File: src/rtl/note_pkg.sv
// Shared note/scale definitions for the tone generator and the tuner.
// RATIO[n] is the pitch ratio of semitone n relative to A, scaled by 1000.
// half_of() gives the square-wave half-period in clock cycles for semitone n
// at octave 0 (A1 = 55 Hz), using 64-bit constant arithmetic.
package note_pkg;

  localparam int unsigned NOTES_PER_OCT = 12;
  localparam int unsigned MAX_IDX       = 36;
  localparam int unsigned BASE_FREQ     = 55;

  localparam int unsigned RATIO [NOTES_PER_OCT] = '{
    1000, 1059, 1122, 1189, 1260, 1335, 1414, 1498, 1587, 1682, 1782, 1888
  };

  typedef enum logic [1:0] {IDLE, LOAD, RUN} state_t;

  // floor(clk_hz * 500 / (55 * RATIO[n]))
  function automatic longint unsigned half_of(input longint unsigned clk_hz,
                                              input int unsigned      n);
    longint unsigned den;
    den = 64'(BASE_FREQ) * 64'(RATIO[n]);
    return (clk_hz * 64'd500) / den;
  endfunction

endpackage

File: src/rtl/note_tone_gen_if.sv
// Request channel of the tone generator.
//   req_valid  : request present
//   req_ready  : generator can accept a request this cycle
//   req_note   : semitone 0..11 (0 = A)
//   req_octave : octave 0..3 above A1
//   req_mute   : stop the tone; note/octave ignored
interface note_tone_gen_if;
  logic       req_valid;
  logic       req_ready;
  logic [3:0] req_note;
  logic [1:0] req_octave;
  logic       req_mute;

  modport master (output req_valid, req_note, req_octave, req_mute,
                  input  req_ready);
  modport slave  (input  req_valid, req_note, req_octave, req_mute,
                  output req_ready);
endinterface

File: src/rtl/note_period_rom.sv
// Half-period lookup: 12-entry constant table derived from CLK_HZ, shifted
// right by the octave. One-cycle registered read.
//   clk    : system clock
//   note   : semitone 0..11 (values above 11 read as 0)
//   octave : octave 0..3
//   half   : registered half-period in clock cycles
module note_period_rom
  import note_pkg::*;
#(
  parameter int unsigned CLK_HZ = 100_000_000,
  parameter int unsigned CNT_W  = 24
) (
  input  logic             clk,
  input  logic [3:0]       note,
  input  logic [1:0]       octave,
  output logic [CNT_W-1:0] half
);

  localparam longint unsigned HZ = 64'(CLK_HZ);

  localparam longint unsigned HALF [NOTES_PER_OCT] = '{
    half_of(HZ, 0), half_of(HZ, 1), half_of(HZ, 2),  half_of(HZ, 3),
    half_of(HZ, 4), half_of(HZ, 5), half_of(HZ, 6),  half_of(HZ, 7),
    half_of(HZ, 8), half_of(HZ, 9), half_of(HZ, 10), half_of(HZ, 11)
  };

  // Shortest half-period must still give a usable square wave.
  if ((HALF[11] >> 3) < 64'd2) begin : g_min_half
    $error("note_period_rom: CLK_HZ too low, highest pitch half-period < 2");
  end

  // Longest half-period (A1) must fit the counter.
  if ((HALF[0] >> CNT_W) != 64'd0) begin : g_cnt_w
    $error("note_period_rom: CNT_W too narrow for the A1 half-period");
  end

  logic [63:0] base;

  always_comb begin
    base = '0;
    for (int unsigned i = 0; i < NOTES_PER_OCT; i++) begin
      if (note == 4'(i)) base = HALF[i];
    end
  end

  always_ff @(posedge clk) begin
    half <= CNT_W'(base >> octave);
  end

endmodule

File: src/rtl/note_tone_gen.sv
// Square-wave reference tone generator, A1 (55 Hz) .. A4 (440 Hz).
// A request (note, octave or mute) is taken over the req channel; while a tone
// plays, a new request is held pending and applied only when a low phase
// ends, so no truncated pulse is ever emitted.
//   clk, rst   : clock, synchronous active-high reset
//   req        : request channel (slave side)
//   tone_out   : square-wave output
//   active     : tone currently running
//   cur_note   : note now playing
//   cur_octave : octave now playing
//   err        : one-cycle pulse when an invalid request is dropped
module note_tone_gen
  import note_pkg::*;
#(
  parameter int unsigned CLK_HZ = 100_000_000,
  parameter int unsigned CNT_W  = 24
) (
  input  logic            clk,
  input  logic            rst,
  note_tone_gen_if.slave  req,
  output logic            tone_out,
  output logic            active,
  output logic [3:0]      cur_note,
  output logic [1:0]      cur_octave,
  output logic            err
);

  state_t state_q, state_d;

  logic             ready_c;
  logic             accept;
  logic             req_ok;
  logic [5:0]       idx;
  logic             period_end;

  logic             pend_valid;
  logic             pend_mute;
  logic [3:0]       pend_note;
  logic [1:0]       pend_octave;

  logic [3:0]       rom_note;
  logic [1:0]       rom_octave;
  logic [3:0]       ld_note;
  logic [1:0]       ld_octave;
  logic [CNT_W-1:0] rom_half;
  logic [CNT_W-1:0] half_q;
  logic [CNT_W-1:0] cnt;

  assign idx    = 6'(req.req_octave) * 6'(NOTES_PER_OCT) + 6'(req.req_note);
  assign req_ok = (req.req_note < 4'(NOTES_PER_OCT)) && (idx <= 6'(MAX_IDX));
  assign accept = req.req_valid && ready_c;

  // End of a low phase: the cycle the output would otherwise rise.
  assign period_end = (state_q == RUN) && (cnt == '0) && !tone_out;

  // In IDLE the ROM is addressed straight from the request so LOAD can use it
  // on the next cycle; otherwise it tracks the pending request.
  assign rom_note   = (state_q == IDLE) ? req.req_note   : pend_note;
  assign rom_octave = (state_q == IDLE) ? req.req_octave : pend_octave;

  note_period_rom #(
    .CLK_HZ (CLK_HZ),
    .CNT_W  (CNT_W)
  ) u_rom (
    .clk    (clk),
    .note   (rom_note),
    .octave (rom_octave),
    .half   (rom_half)
  );

  // State register
  always_ff @(posedge clk) begin
    if (rst) state_q <= IDLE;
    else     state_q <= state_d;
  end

  // Next-state logic
  always_comb begin
    state_d = state_q;
    unique case (state_q)
      IDLE:    if (accept && !req.req_mute && req_ok) state_d = LOAD;
      LOAD:    state_d = RUN;
      RUN:     if (period_end && pend_valid) state_d = pend_mute ? IDLE : LOAD;
      default: state_d = IDLE;
    endcase
  end

  // Outputs decoded from state
  always_comb begin
    ready_c = 1'b0;
    unique case (state_q)
      IDLE:    ready_c = 1'b1;
      RUN:     ready_c = !pend_valid;
      default: ready_c = 1'b0;
    endcase
  end

  assign req.req_ready = ready_c;

  // Datapath: pending request, counter, tone and status registers
  always_ff @(posedge clk) begin
    if (rst) begin
      pend_valid  <= 1'b0;
      pend_mute   <= 1'b0;
      pend_note   <= '0;
      pend_octave <= '0;
      ld_note     <= '0;
      ld_octave   <= '0;
      half_q      <= '0;
      cnt         <= '0;
      tone_out    <= 1'b0;
      active      <= 1'b0;
      cur_note    <= '0;
      cur_octave  <= '0;
      err         <= 1'b0;
    end else begin
      // Mute never checks note/octave, so it can never be invalid.
      err <= accept && !req.req_mute && !req_ok;

      if (state_q != LOAD) begin
        ld_note   <= rom_note;
        ld_octave <= rom_octave;
      end

      if (period_end && pend_valid) begin
        pend_valid <= 1'b0;
      end else if (state_q == RUN && accept && (req.req_mute || req_ok)) begin
        pend_valid  <= 1'b1;
        pend_mute   <= req.req_mute;
        pend_note   <= req.req_note;
        pend_octave <= req.req_octave;
      end

      unique case (state_q)
        IDLE: begin
          tone_out <= 1'b0;
          active   <= 1'b0;
        end
        LOAD: begin
          half_q     <= rom_half;
          cnt        <= rom_half - 1'b1;
          tone_out   <= 1'b1;
          active     <= 1'b1;
          cur_note   <= ld_note;
          cur_octave <= ld_octave;
        end
        RUN: begin
          if (cnt != '0) begin
            cnt <= cnt - 1'b1;
          end else if (tone_out) begin
            tone_out <= 1'b0;
            cnt      <= half_q - 1'b1;
          end else if (pend_valid) begin
            // Retune stretches this low phase by the LOAD cycle; mute stops.
            tone_out <= 1'b0;
            active   <= !pend_mute;
          end else begin
            tone_out <= 1'b1;
            cnt      <= half_q - 1'b1;
          end
        end
        default: begin
          tone_out <= 1'b0;
          active   <= 1'b0;
        end
      endcase
    end
  end

endmodule

File: src/flat_wrapper.sv
// flat-port wrapper written by rule: the top's interface ports become plain ports
module note_tone_gen_flat import note_pkg::*;
#(
  parameter int unsigned CLK_HZ = 100_000_000,
  parameter int unsigned CNT_W  = 24
)
  (clk, rst, tone_out, active, cur_note, cur_octave, err, req_req_valid, req_req_note, req_req_octave, req_req_mute, req_req_ready);
  note_tone_gen_if req_i ();
  input  logic clk;
  input  logic rst;
  output logic tone_out;
  output logic active;
  output logic [3:0] cur_note;
  output logic [1:0] cur_octave;
  output logic err;
  input wire logic [$bits(req_i.req_valid)-1:0] req_req_valid;
  input wire logic [$bits(req_i.req_note)-1:0] req_req_note;
  input wire logic [$bits(req_i.req_octave)-1:0] req_req_octave;
  input wire logic [$bits(req_i.req_mute)-1:0] req_req_mute;
  output wire logic [$bits(req_i.req_ready)-1:0] req_req_ready;
  assign req_i.req_valid = req_req_valid;
  assign req_i.req_note = req_req_note;
  assign req_i.req_octave = req_req_octave;
  assign req_i.req_mute = req_req_mute;
  assign req_req_ready = req_i.req_ready;
  note_tone_gen #(.CLK_HZ(CLK_HZ), .CNT_W(CNT_W)) u_core (.clk(clk), .rst(rst), .req(req_i), .tone_out(tone_out), .active(active), .cur_note(cur_note), .cur_octave(cur_octave), .err(err));
endmodule
File: config.mk
export PLATFORM = asap7
export DESIGN_NAME = note_tone_gen_flat
export DESIGN_NICKNAME = d
export VERILOG_FILES = /design/src/rtl/note_pkg.sv /design/src/rtl/note_tone_gen_if.sv /design/src/rtl/note_period_rom.sv /design/src/rtl/note_tone_gen.sv /design/src/flat_wrapper.sv
export SDC_FILE = /design/constraint.sdc
export NUM_CORES = 1
export LEC_CHECK = 0
export ABC_AREA = 0
export BUFFER_PORTS_ARGS = -buffer_cell BUFx3_ASAP7_75t_R
export CAP_MARGIN = 20
export CORE_MARGIN = 1
export CORE_UTILIZATION = 55
export CORNER = BC
export DETAILED_ROUTE_END_ITERATION = 16
export GPL_TIMING_DRIVEN = 0
export PLACE_DENSITY = 0.75
export SYNTH_ARGS = -nofsm -noshare
export SYNTH_HDL_FRONTEND = slang
export SYNTH_HIERARCHICAL = 1
export SYNTH_MINIMUM_KEEP_SIZE = 0
export SYNTH_SLANG_ARGS = --single-unit
File: constraint.sdc
# times in ps, capacitances in fF
create_clock -name clk -period 730 [get_ports clk]
set_clock_uncertainty 20 [all_clocks]
set_input_delay 0 -clock clk [delete_from_list [all_inputs] [get_ports clk]]
set_output_delay 0 -clock clk [all_outputs]
set_load 2 [all_outputs]
==> results of run 1 <==
cell type report:
class	instances	area share
tie cells	4	0.00166
multi-input cells	535	0.548
clock inverters	5	0.00443
repair buffers	64	0.0468
flip-flops and latches	93	0.258
well taps	96	0.0266
clock buffers	11	0.0151
inverters	77	0.0337
plain buffers	73	0.0661
cell usage after synthesis, drive strengths merged:
cell and instances:
NOR3 3, MAJ 2, AO221 16, AOI211 4, AND2 30, OR3 52, AO32 15, OR4 7
NOR2 18, AND5 2, OA211 51, NAND3 1, AO31 4, OA21 51, OR5 3, OAI22 2
TIELO 1, AND3 29, AO22 8, OA33 1, AOI21 21, AND4 17, AOI221 6, NAND2 73
AO222 3, XNOR2 7, AO33 1, XOR2 8, OA22 6, AOI22 5, OA31 4, BUF 73
INV 77, OR2 9, OAI21 15, DFFHQN 93, AO21 61
stage by stage:
step	cell area [um2]	hold slack (ps)	setup slack, ps
final	105	4.94	388
after global routing	105	4.08	385
after detailed placement	99.8	-3.13	395
after floorplan	95.5	-16.3	424
after CTS	105	1.31	398
after global placement	99.8	-3.47	397
logic make-up (layout without fill, tap and decap cells):
| logic type | count (synthesis) | after routing | share of synthesized area |
|---|---|---|---|
| flops | 93 | 93 | 0.284 |
| buf+inv | 150 | 230 | 0.110 |
| xor+xnor | 15 | 15 | 0.0255 |
| simple gates | 244 | 244 | 0.238 |
| other cells | 1 | 4 | 0.000459 |
| fa+ha+maj | 2 | 2 | 0.00275 |
| compound gates | 274 | 274 | 0.338 |
report_power, final:
part	switching, mW	internal, mW
Clock	0.0725	0.0620
Combinational	0.239	0.212
Sequential	0.0162	0.244
flip-flops by register name, summed over array words and instances (netlist names):
register and flops:
u_core/ld_octave 2, u_core/cur_note 4, u_core/active 1, u_core/half_q 24, u_core/pend_valid 1, u_core/err 1
u_core/pend_mute 1, u_core/ld_note 4, u_core/pend_note 4, u_core/cur_octave 2, u_core/u_rom/half 20, u_core/cnt 24
u_core/state_q 2, u_core/pend_octave 2, u_core/tone_out 1
layer usage:
metal | part of all wire | wire (um) | vias up
M3 | 0.53 | 1240 | 623
M2 | 0.34 | 791 | 4203
M7 | 0 | 0 | -
M6 | 0 | 0 | 0
M5 | 0.016 | 37 | 0
M1 | - | - | 2934
M4 | 0.11 | 262 | 64
worst reg2reg max path, stage by stage (launching register included):
cell      delay [ps]
DFFHQNx1          62
BUFx2             35
NAND2x1           28
BUFx2             31
OA21x2            25
BUFx6f            17
BUFx6f            17
BUFx3             24
NAND2x1           15
AND3x1            16
OA33x2            26
OAI22x1           12
final timing paths:
check | from | end | slack [ps] | cells after the start
max | u_core/state_q[0]$_SDFFE_PP0P_ | u_core/u_rom/half[12]$_DFF_P_ | 388 | 11
max reg2reg | u_core/state_q[0]$_SDFFE_PP0P_ | u_core/u_rom/half[12]$_DFF_P_ | 388 | 11
min | req_req_valid | u_core/err$_SDFF_PP0_ | 5 | 7
min reg2reg | u_core/ld_note[2]$_SDFFE_PP0P_ | u_core/ld_note[2]$_SDFFE_PP0P_ | 25 | 2
==> flow_metrics.py, run 1 <==
metrics = {
    "global_routing": {
        "grt_pass1_vias": 6990,
        "use_m2": 0.268,
        "track_usage": 0.124,
        "grt.m4_usage": 0.0276,
        "grt_start_max_net_pins": 17,
        "grt_overflow_total": 0,
        "top_usage_layer": "M3",
        "grt_pass1_wl_mm": 3.63,
        "grt_use_m3": 0.279,
    },
    "route": {
        "wirelength_mm": 2.33,
        "viasPerCell": 8.17,
        "drtIter0Drc": 259,
        "dr_total_vias": 7824,
        "wl_per_cell_um": 2.43,
        "drtPass1Iterations": 4,
        "drc": 0,
        "antenna_left": 0,
    },
    "timing": {
        "setup_violations": 0,
        "drv_slew": 0,
        "rsz0062_at_grt": "no",
        "post-route-period-util": 0.468,
        "finalCriticalPeriod_ps": 342,
        "fin_setup_tns_ps": 0,
        "max_freq_ghz": 2.93,
        "worst_pin_slew_ps": 73.7,
        "relSlewSlack": 0.770,
        "hold_viol": 0,
    },
    "placed_design": {
        "gp_congestion": 0.601,
        "hpwlAfterDp_mm": 1.72,
        "io_buffers": 18,
        "post-place-cells": 896,
    },
    "cts": {
        "clkTransAtPathRegs_ps": 23,
        "clk_path_buf_depth": 2,
        "cts_buffers": 9,
        "htree_levels": 3,
        "tritoncts": "built",
        "clk_latency_ps": 50,
        "cts_resized": 0,
        "cts_hold_buf": 46,
        "post-cts-setup-buffers": 0,
        "clock-sinks": 93,
        "cts_root_buf": "BUFx4",
    },
    "synthesis": {
        "netlist_area_um2": 95.3,
        "yosysWarnings": 34,
        "synth_top_area_cell": "DFFHQNx1",
        "synth-seq-area-share": 0.284,
        "ys_seq_elements": 93,
        "synthTopCellsByArea": "DFFHQNx1, NAND2x1, OA211x2",
        "yosys.cell_types.count": 51,
        "avgSynthCellArea_um2": 0.122,
        "syn_inst": 779,
        "yosysTopAreaCellShare": 0.284,
    },
    "pwr": {
        "totalPowerFinal_mw": 0.846,
        "p_leak_nw": 67.2,
        "power_density_nw_per_um2": 8030,
        "peakVddDrop_v": 0.00233,
    },
    "critical_path": {
        "crit_family": "buffers and inverters",
        "cp-start-kind": "flop",
        "worst_ep_required_time_ps": 746,
        "crit_slowest_cell": "DFFHQNx1",
        "slowest_delay_ps": 62,
        "path_cells": "BUFx2 -> NAND2x1 -> BUFx2 -> OA21x2 -> BUFx6f -> BUFx6f -> BUFx3 -> NAND2x1 -> AND3x1 -> OA33x2 -> OAI22x1",
        "arrival_ps": 357,
        "path_max_fanout": 10,
        "crit_type": "reg -> reg",
        "end_kind": "flop",
        "crit_buf_inv": 5,
    },
    "finish": {
        "fin_cells": 958,
        "utilization": 0.619,
        "nets": 867,
        "final_cell_mix": "DFFHQNx1, BUFx2, NAND2x1, INVx1, AO21x1",
        "final_common_cell": "DFFHQNx1",
        "multi_input_area_um2": 57.7,
        "fillers": 908,
        "seqCellArea_um2": 27.1,
        "diodes": 0,
        "area_growth_pct": 10.4,
        "layout-drive-gt1-share": 0.401,
    },
    "die": {
        "fp.dieW_um": 15.2,
        "ioPinCount": 20,
        "die_h_um": 15.2,
        "core_um2": 170,
        "rows": 48,
        "start_util": 0.561,
        "die_area_um2": 230,
    },
    "job": {
        "maxCapViolCount": 0,
    },
    "outcome": {
        "outcome": "finished clean",
    },
    "hold_path": {
        "hold_class": "in -> reg",
    },
}
Power figures use the tool's default switching activity.
==> run 2: changes to the inputs <==
==> constraint.sdc (replaced) <==
# times in ps, capacitances in fF
create_clock -name clk -period 330 [get_ports clk]
set_clock_uncertainty 20 [all_clocks]
set_input_delay 0 -clock clk [delete_from_list [all_inputs] [get_ports clk]]
set_output_delay 0 -clock clk [all_outputs]
set_load 2 [all_outputs]
==> flow_metrics.py, run 2 (synthesis gave the netlist of run 1 again) <==
metrics = {
    "route": {
        "wirelength_mm": 2.33,
        "viasPerCell": 8.18,
        "drtIter0Drc": 244,
        "drc": 0,
        "antenna_left": 0,
        "dr_total_vias": 7833,
        "wl_per_cell_um": 2.43,
        "drtPass1Iterations": 4,
    },
    "finish": {
        "top_regs": "u_core/cnt: 24 flops, u_core/half_q: 24 flops, u_core/u_rom/half: 20 flops",
        "utilization": 0.619,
        "final_cell_mix": "DFFHQNx1, BUFx2, NAND2x1, INVx1, AO21x1",
        "nets": 867,
        "area_growth_pct": 10.4,
        "diodes": 0,
        "layout-drive-gt1-share": 0.403,
        "final_common_cell": "DFFHQNx1",
    },
    "die": {
        "start_util": 0.561,
        "die_area_um2": 230,
        "fp.dieW_um": 15.2,
        "ioPinCount": 20,
        "die_h_um": 15.2,
        "core_um2": 170,
        "rows": 48,
    },
    "timing": {
        "max_freq_ghz": 3.08,
        "fin_setup_tns_ps": 0,
        "holdWs_ps": 4.96,
        "relSlewSlack": 0.732,
        "setup_violations": 0,
        "hold_viol": 0,
        "worst_pin_slew_ps": 85.9,
        "rsz0062_at_grt": "no",
        "finalCriticalPeriod_ps": 325,
        "drv_slew": 0,
        "post-route-period-util": 0.985,
    },
    "job": {
        "maxCapViolCount": 0,
    },
    "placed_design": {
        "hpwlAfterDp_mm": 1.72,
        "gp_congestion": 0.601,
        "io_buffers": 18,
    },
    "critical_path": {
        "arrival_ps": 341,
        "crit_type": "reg -> reg",
        "path_max_fanout": 13,
        "worst_ep_required_time_ps": 346,
        "cp-start-kind": "flop",
        "end_kind": "flop",
    },
    "pwr": {
        "peakVddDrop_v": 0.00514,
        "p_leak_nw": 67.3,
        "power_density_nw_per_um2": 17800,
    },
    "cts": {
        "cts_root_buf": "BUFx4",
        "htree_levels": 3,
        "clkTransAtPathRegs_ps": 23,
        "cts_buffers": 9,
        "clk_path_buf_depth": 2,
        "clk_latency_ps": 50,
        "clock-sinks": 93,
        "tritoncts": "built",
    },
    "global_routing": {
        "grt_pass1_wl_mm": 3.63,
        "track_usage": 0.124,
        "grt_pass1_vias": 6990,
        "grt_start_max_net_pins": 17,
        "grt_overflow_total": 0,
    },
    "outcome": {
        "outcome": "finished clean",
    },
    "hold_path": {
        "hold_class": "in -> reg",
    },
}
[run 2: timing repair]
item                                   4_1_cts  5_1_grt
endpoints found under the hold margin       44        0
hold buffers                                46        0
setup endpoints to repair                    4       13
setup buffers                                0        1
pin swaps                                    0        0
gates resized for setup                      1        0
[run 2: final cells by class]
| cell class | count | area (um2) |
|---|---|---|
| Clock inverter | 5 | 0.467 |
| Buffer | 72 | 6.88 |
| Clock buffer | 11 | 1.59 |
| Fill cell | 907 | 64.8 |
| Sequential cell | 93 | 27.1 |
| Timing Repair Buffer | 65 | 5.02 |
| Multi-Input combinational cell | 535 | 57.7 |
| Tap cell | 96 | 2.80 |
| Inverter | 77 | 3.54 |
| Tie cell | 4 | 0.175 |
[run 2: path summary, 6_finish.rpt]
path,from,end,slack (ps),cells past startpoint
min reg2reg,u_core/pend_mute$_SDFFE_PP0P_,u_core/pend_mute$_SDFFE_PP0P_,25,1
max reg2reg,u_core/state_q[1]$_SDFFE_PP0P_,u_core/u_rom/half[12]$_DFF_P_,5,11
min,req_req_valid,u_core/err$_SDFF_PP0_,5,7
max,u_core/state_q[1]$_SDFFE_PP0P_,u_core/u_rom/half[12]$_DFF_P_,5,11
[run 2: layer usage]
layer	GRT usage	wire length (um)	vias up
M5	0.0181	36	0
M3	0.279	1240	625
M4	0.0276	251	55
M2	0.268	801	4218
M6	0	0	0
M1	-	-	2935
M7	0	0	-
[run 2: worst max-delay path, cell delays in order, from the launching register on]
cell	delay (ps)
DFFHQNx1	40
BUFx6f	19
BUFx3	23
NAND2x1	44
OA21x2	31
BUFx6f	17
BUFx6f	16
BUFx3	22
NAND2x1	13
AND3x1	15
OA33x2	26
OAI22x1	12
[run 2: power breakdown]
part	leakage (nW)	internal, mW	total, mW	switching (mW)
clock network	1.73	0.137	0.298	0.161
logic	50.5	0.469	0.998	0.529
registers	15.1	0.539	0.574	0.0349
[run 2: per-stage QoR]
step | instance area [um2] | cells | setup slack [ps] | total power [mW]
floorplan | 95.5 | 782 | 24.0 | 1.45
global placement | 99.8 | 896 | -2.97 | 1.55
detailed placement | 99.8 | 896 | -4.53 | 1.56
CTS | 105 | 958 | 3.06 | 1.86
global route | 105 | 958 | 0.144 | 1.91
finish | 105 | 958 | 5.02 | 1.87
==> run 3: changes to the inputs <==
--- a/config.mk
+++ b/config.mk
@@ -7,13 +7,12 @@
 export LEC_CHECK = 0
 export ABC_AREA = 0
 export BUFFER_PORTS_ARGS = -buffer_cell BUFx3_ASAP7_75t_R
-export CAP_MARGIN = 20
 export CORE_MARGIN = 1
 export CORE_UTILIZATION = 55
 export CORNER = BC
 export DETAILED_ROUTE_END_ITERATION = 16
 export GPL_TIMING_DRIVEN = 0
-export PLACE_DENSITY = 0.75
+export PLACE_DENSITY = 0.74
 export SYNTH_ARGS = -nofsm -noshare
 export SYNTH_HDL_FRONTEND = slang
 export SYNTH_HIERARCHICAL = 1
==> flow_metrics.py, run 3 (synthesis gave the netlist of run 1 again) <==
metrics = {
    "critical_path": {
        "crit_slowest_cell": "DFFHQNx1",
        "cp-startpoint": "u_core/state_q[1]$_SDFFE_PP0P_",
        "path_max_fanout": 10,
        "path_depth": 11,
        "timing.rr.start": "u_core/state_q[1]$_SDFFE_PP0P_",
        "slowest_delay_ps": 42,
        "r2r_slack_ps": 7,
        "crit_family": "buffers and inverters",
        "arrival_ps": 353,
        "crit_buf_inv": 5,
        "endpoint": "u_core/u_rom/half[8]$_DFF_P_",
        "worst_ep_required_time_ps": 360,
        "path_cells": "BUFx6f -> BUFx3 -> NAND2x1 -> BUFx3 -> NAND2x1 -> OA21x2 -> INVx2 -> BUFx2 -> AO32x1 -> AO21x1 -> AO222x2",
        "crit_type": "reg -> reg",
        "end_kind": "flop",
        "cp-start-kind": "flop",
        "reg2reg_depth": 11,
        "regToRegEndpoint": "u_core/u_rom/half[8]$_DFF_P_",
    },
    "placed_design": {
        "dp_slack_ps": -3.80,
        "placed_area_um2": 99.8,
        "hpwlAfterDp_mm": 1.73,
        "gp_congestion": 0.575,
        "post-place-cells": 896,
        "io_buffers": 18,
    },
    "route": {
        "drtPass1Iterations": 4,
        "viasPerCell": 8.31,
        "wl_per_cell_um": 2.47,
        "antenna_left": 0,
        "wirelength_mm": 2.37,
        "drc": 0,
        "drtIter0Drc": 205,
        "dr_total_vias": 7982,
    },
    "cts": {
        "tritoncts": "built",
        "clkTransAtPathRegs_ps": 27,
        "htree_levels": 3,
        "clock-sinks": 93,
        "cts_root_buf": "BUFx4",
        "clk_latency_ps": 53,
        "clk_path_buf_depth": 2,
        "cts_buffers": 9,
    },
    "timing": {
        "fin_setup_tns_ps": 0,
        "max_freq_ghz": 3.10,
        "holdWs_ps": 4.32,
        "finalCriticalPeriod_ps": 323,
        "rsz0062_at_grt": "no",
        "setup_violations": 0,
        "drv_slew": 0,
        "hold_viol": 0,
        "post-route-period-util": 0.978,
        "setup_ws_ps": 7.17,
        "relSlewSlack": 0.753,
        "worst_pin_slew_ps": 79.2,
    },
    "global_routing": {
        "track_usage": 0.125,
        "grt_pass1_wl_mm": 3.63,
        "grt_pass1_vias": 6956,
        "grt_overflow_total": 0,
        "grt_start_max_net_pins": 21,
    },
    "finish": {
        "utilization": 0.623,
        "fin_cells": 960,
        "fin_area_um2": 106,
        "final_cell_mix": "DFFHQNx1, BUFx2, NAND2x1, INVx1, AO21x1",
        "top_regs": "u_core/cnt: 24 flops, u_core/half_q: 24 flops, u_core/u_rom/half: 20 flops",
        "area_growth_pct": 11.1,
        "layout-drive-gt1-share": 0.404,
        "nets": 869,
        "final_common_cell": "DFFHQNx1",
        "diodes": 0,
    },
    "pwr": {
        "totalPowerFinal_mw": 1.86,
        "peakVddDrop_v": 0.00466,
        "p_leak_nw": 67.4,
        "power_density_nw_per_um2": 17600,
    },
    "die": {
        "ioPinCount": 20,
        "core_um2": 170,
        "start_util": 0.561,
        "die_h_um": 15.2,
        "die_area_um2": 230,
        "fp.dieW_um": 15.2,
        "rows": 48,
    },
    "hold_path": {
        "hold_class": "in -> reg",
    },
    "job": {
        "maxCapViolCount": 0,
    },
    "outcome": {
        "outcome": "finished clean",
    },
}
==> run 3: worst register-to-register path: stages (launching register included) <==
cell,delay [ps]
DFFHQNx1,42
BUFx6f,18
BUFx3,25
NAND2x1,21
BUFx3,26
NAND2x1,12
OA21x2,27
INVx2,20
BUFx2,31
AO32x1,31
AO21x1,17
AO222x2,31
==> run 3: area by class of cell <==
cell class	instances	area, um2
plain buffers	73	6.97
clock inverters	7	1.53
fillers	862	64.2
clock buffers	9	0.919
inverters	77	3.54
well taps	96	2.80
tie cells	4	0.175
multi-input cells	535	57.7
repair buffers	66	5.09
flip-flops and latches	93	27.1
==> run 3: where the power goes <==
part / switching (mW) / leakage (nW) / internal [mW]
Sequential: 0.0343 / 15.1 / 0.539
Combinational: 0.533 / 50.7 / 0.470
Clock: 0.190 / 1.56 / 0.0928
==> run 3: metal layers <==
metal / vias to the layer above / global-route usage / routed length, um
M1: 2938 / - / -
M2: 4237 / 0.272 / 775
M3: 715 / 0.271 / 1230
M4: 92 / 0.0309 / 293
M5: 0 / 0.0262 / 70
M6: 0 / 0 / 0
M7: - / 0 / 0
==> run 3: how the worst min path moves through the flow <==
stage,from,to,slack [ps],cells past startpoint
after global placement,req_req_valid,u_core/err$_SDFF_PP0_,-2,2
after CTS,req_req_mute,u_core/err$_SDFF_PP0_,1,8
after detailed placement,req_req_valid,u_core/err$_SDFF_PP0_,-2,2
after floorplan,req_req_valid,u_core/err$_SDFF_PP0_,-16,1
after global routing,req_req_mute,u_core/err$_SDFF_PP0_,3,8
final,req_req_mute,u_core/err$_SDFF_PP0_,4,8
==> run 3: what timing repair did <==
item                                    CTS  global route
hold endpoints to repair                 46             0
hold buffers                             47             0
endpoints found under the setup margin    8            14
gates resized for setup                   1             2
setup buffers                             0             1
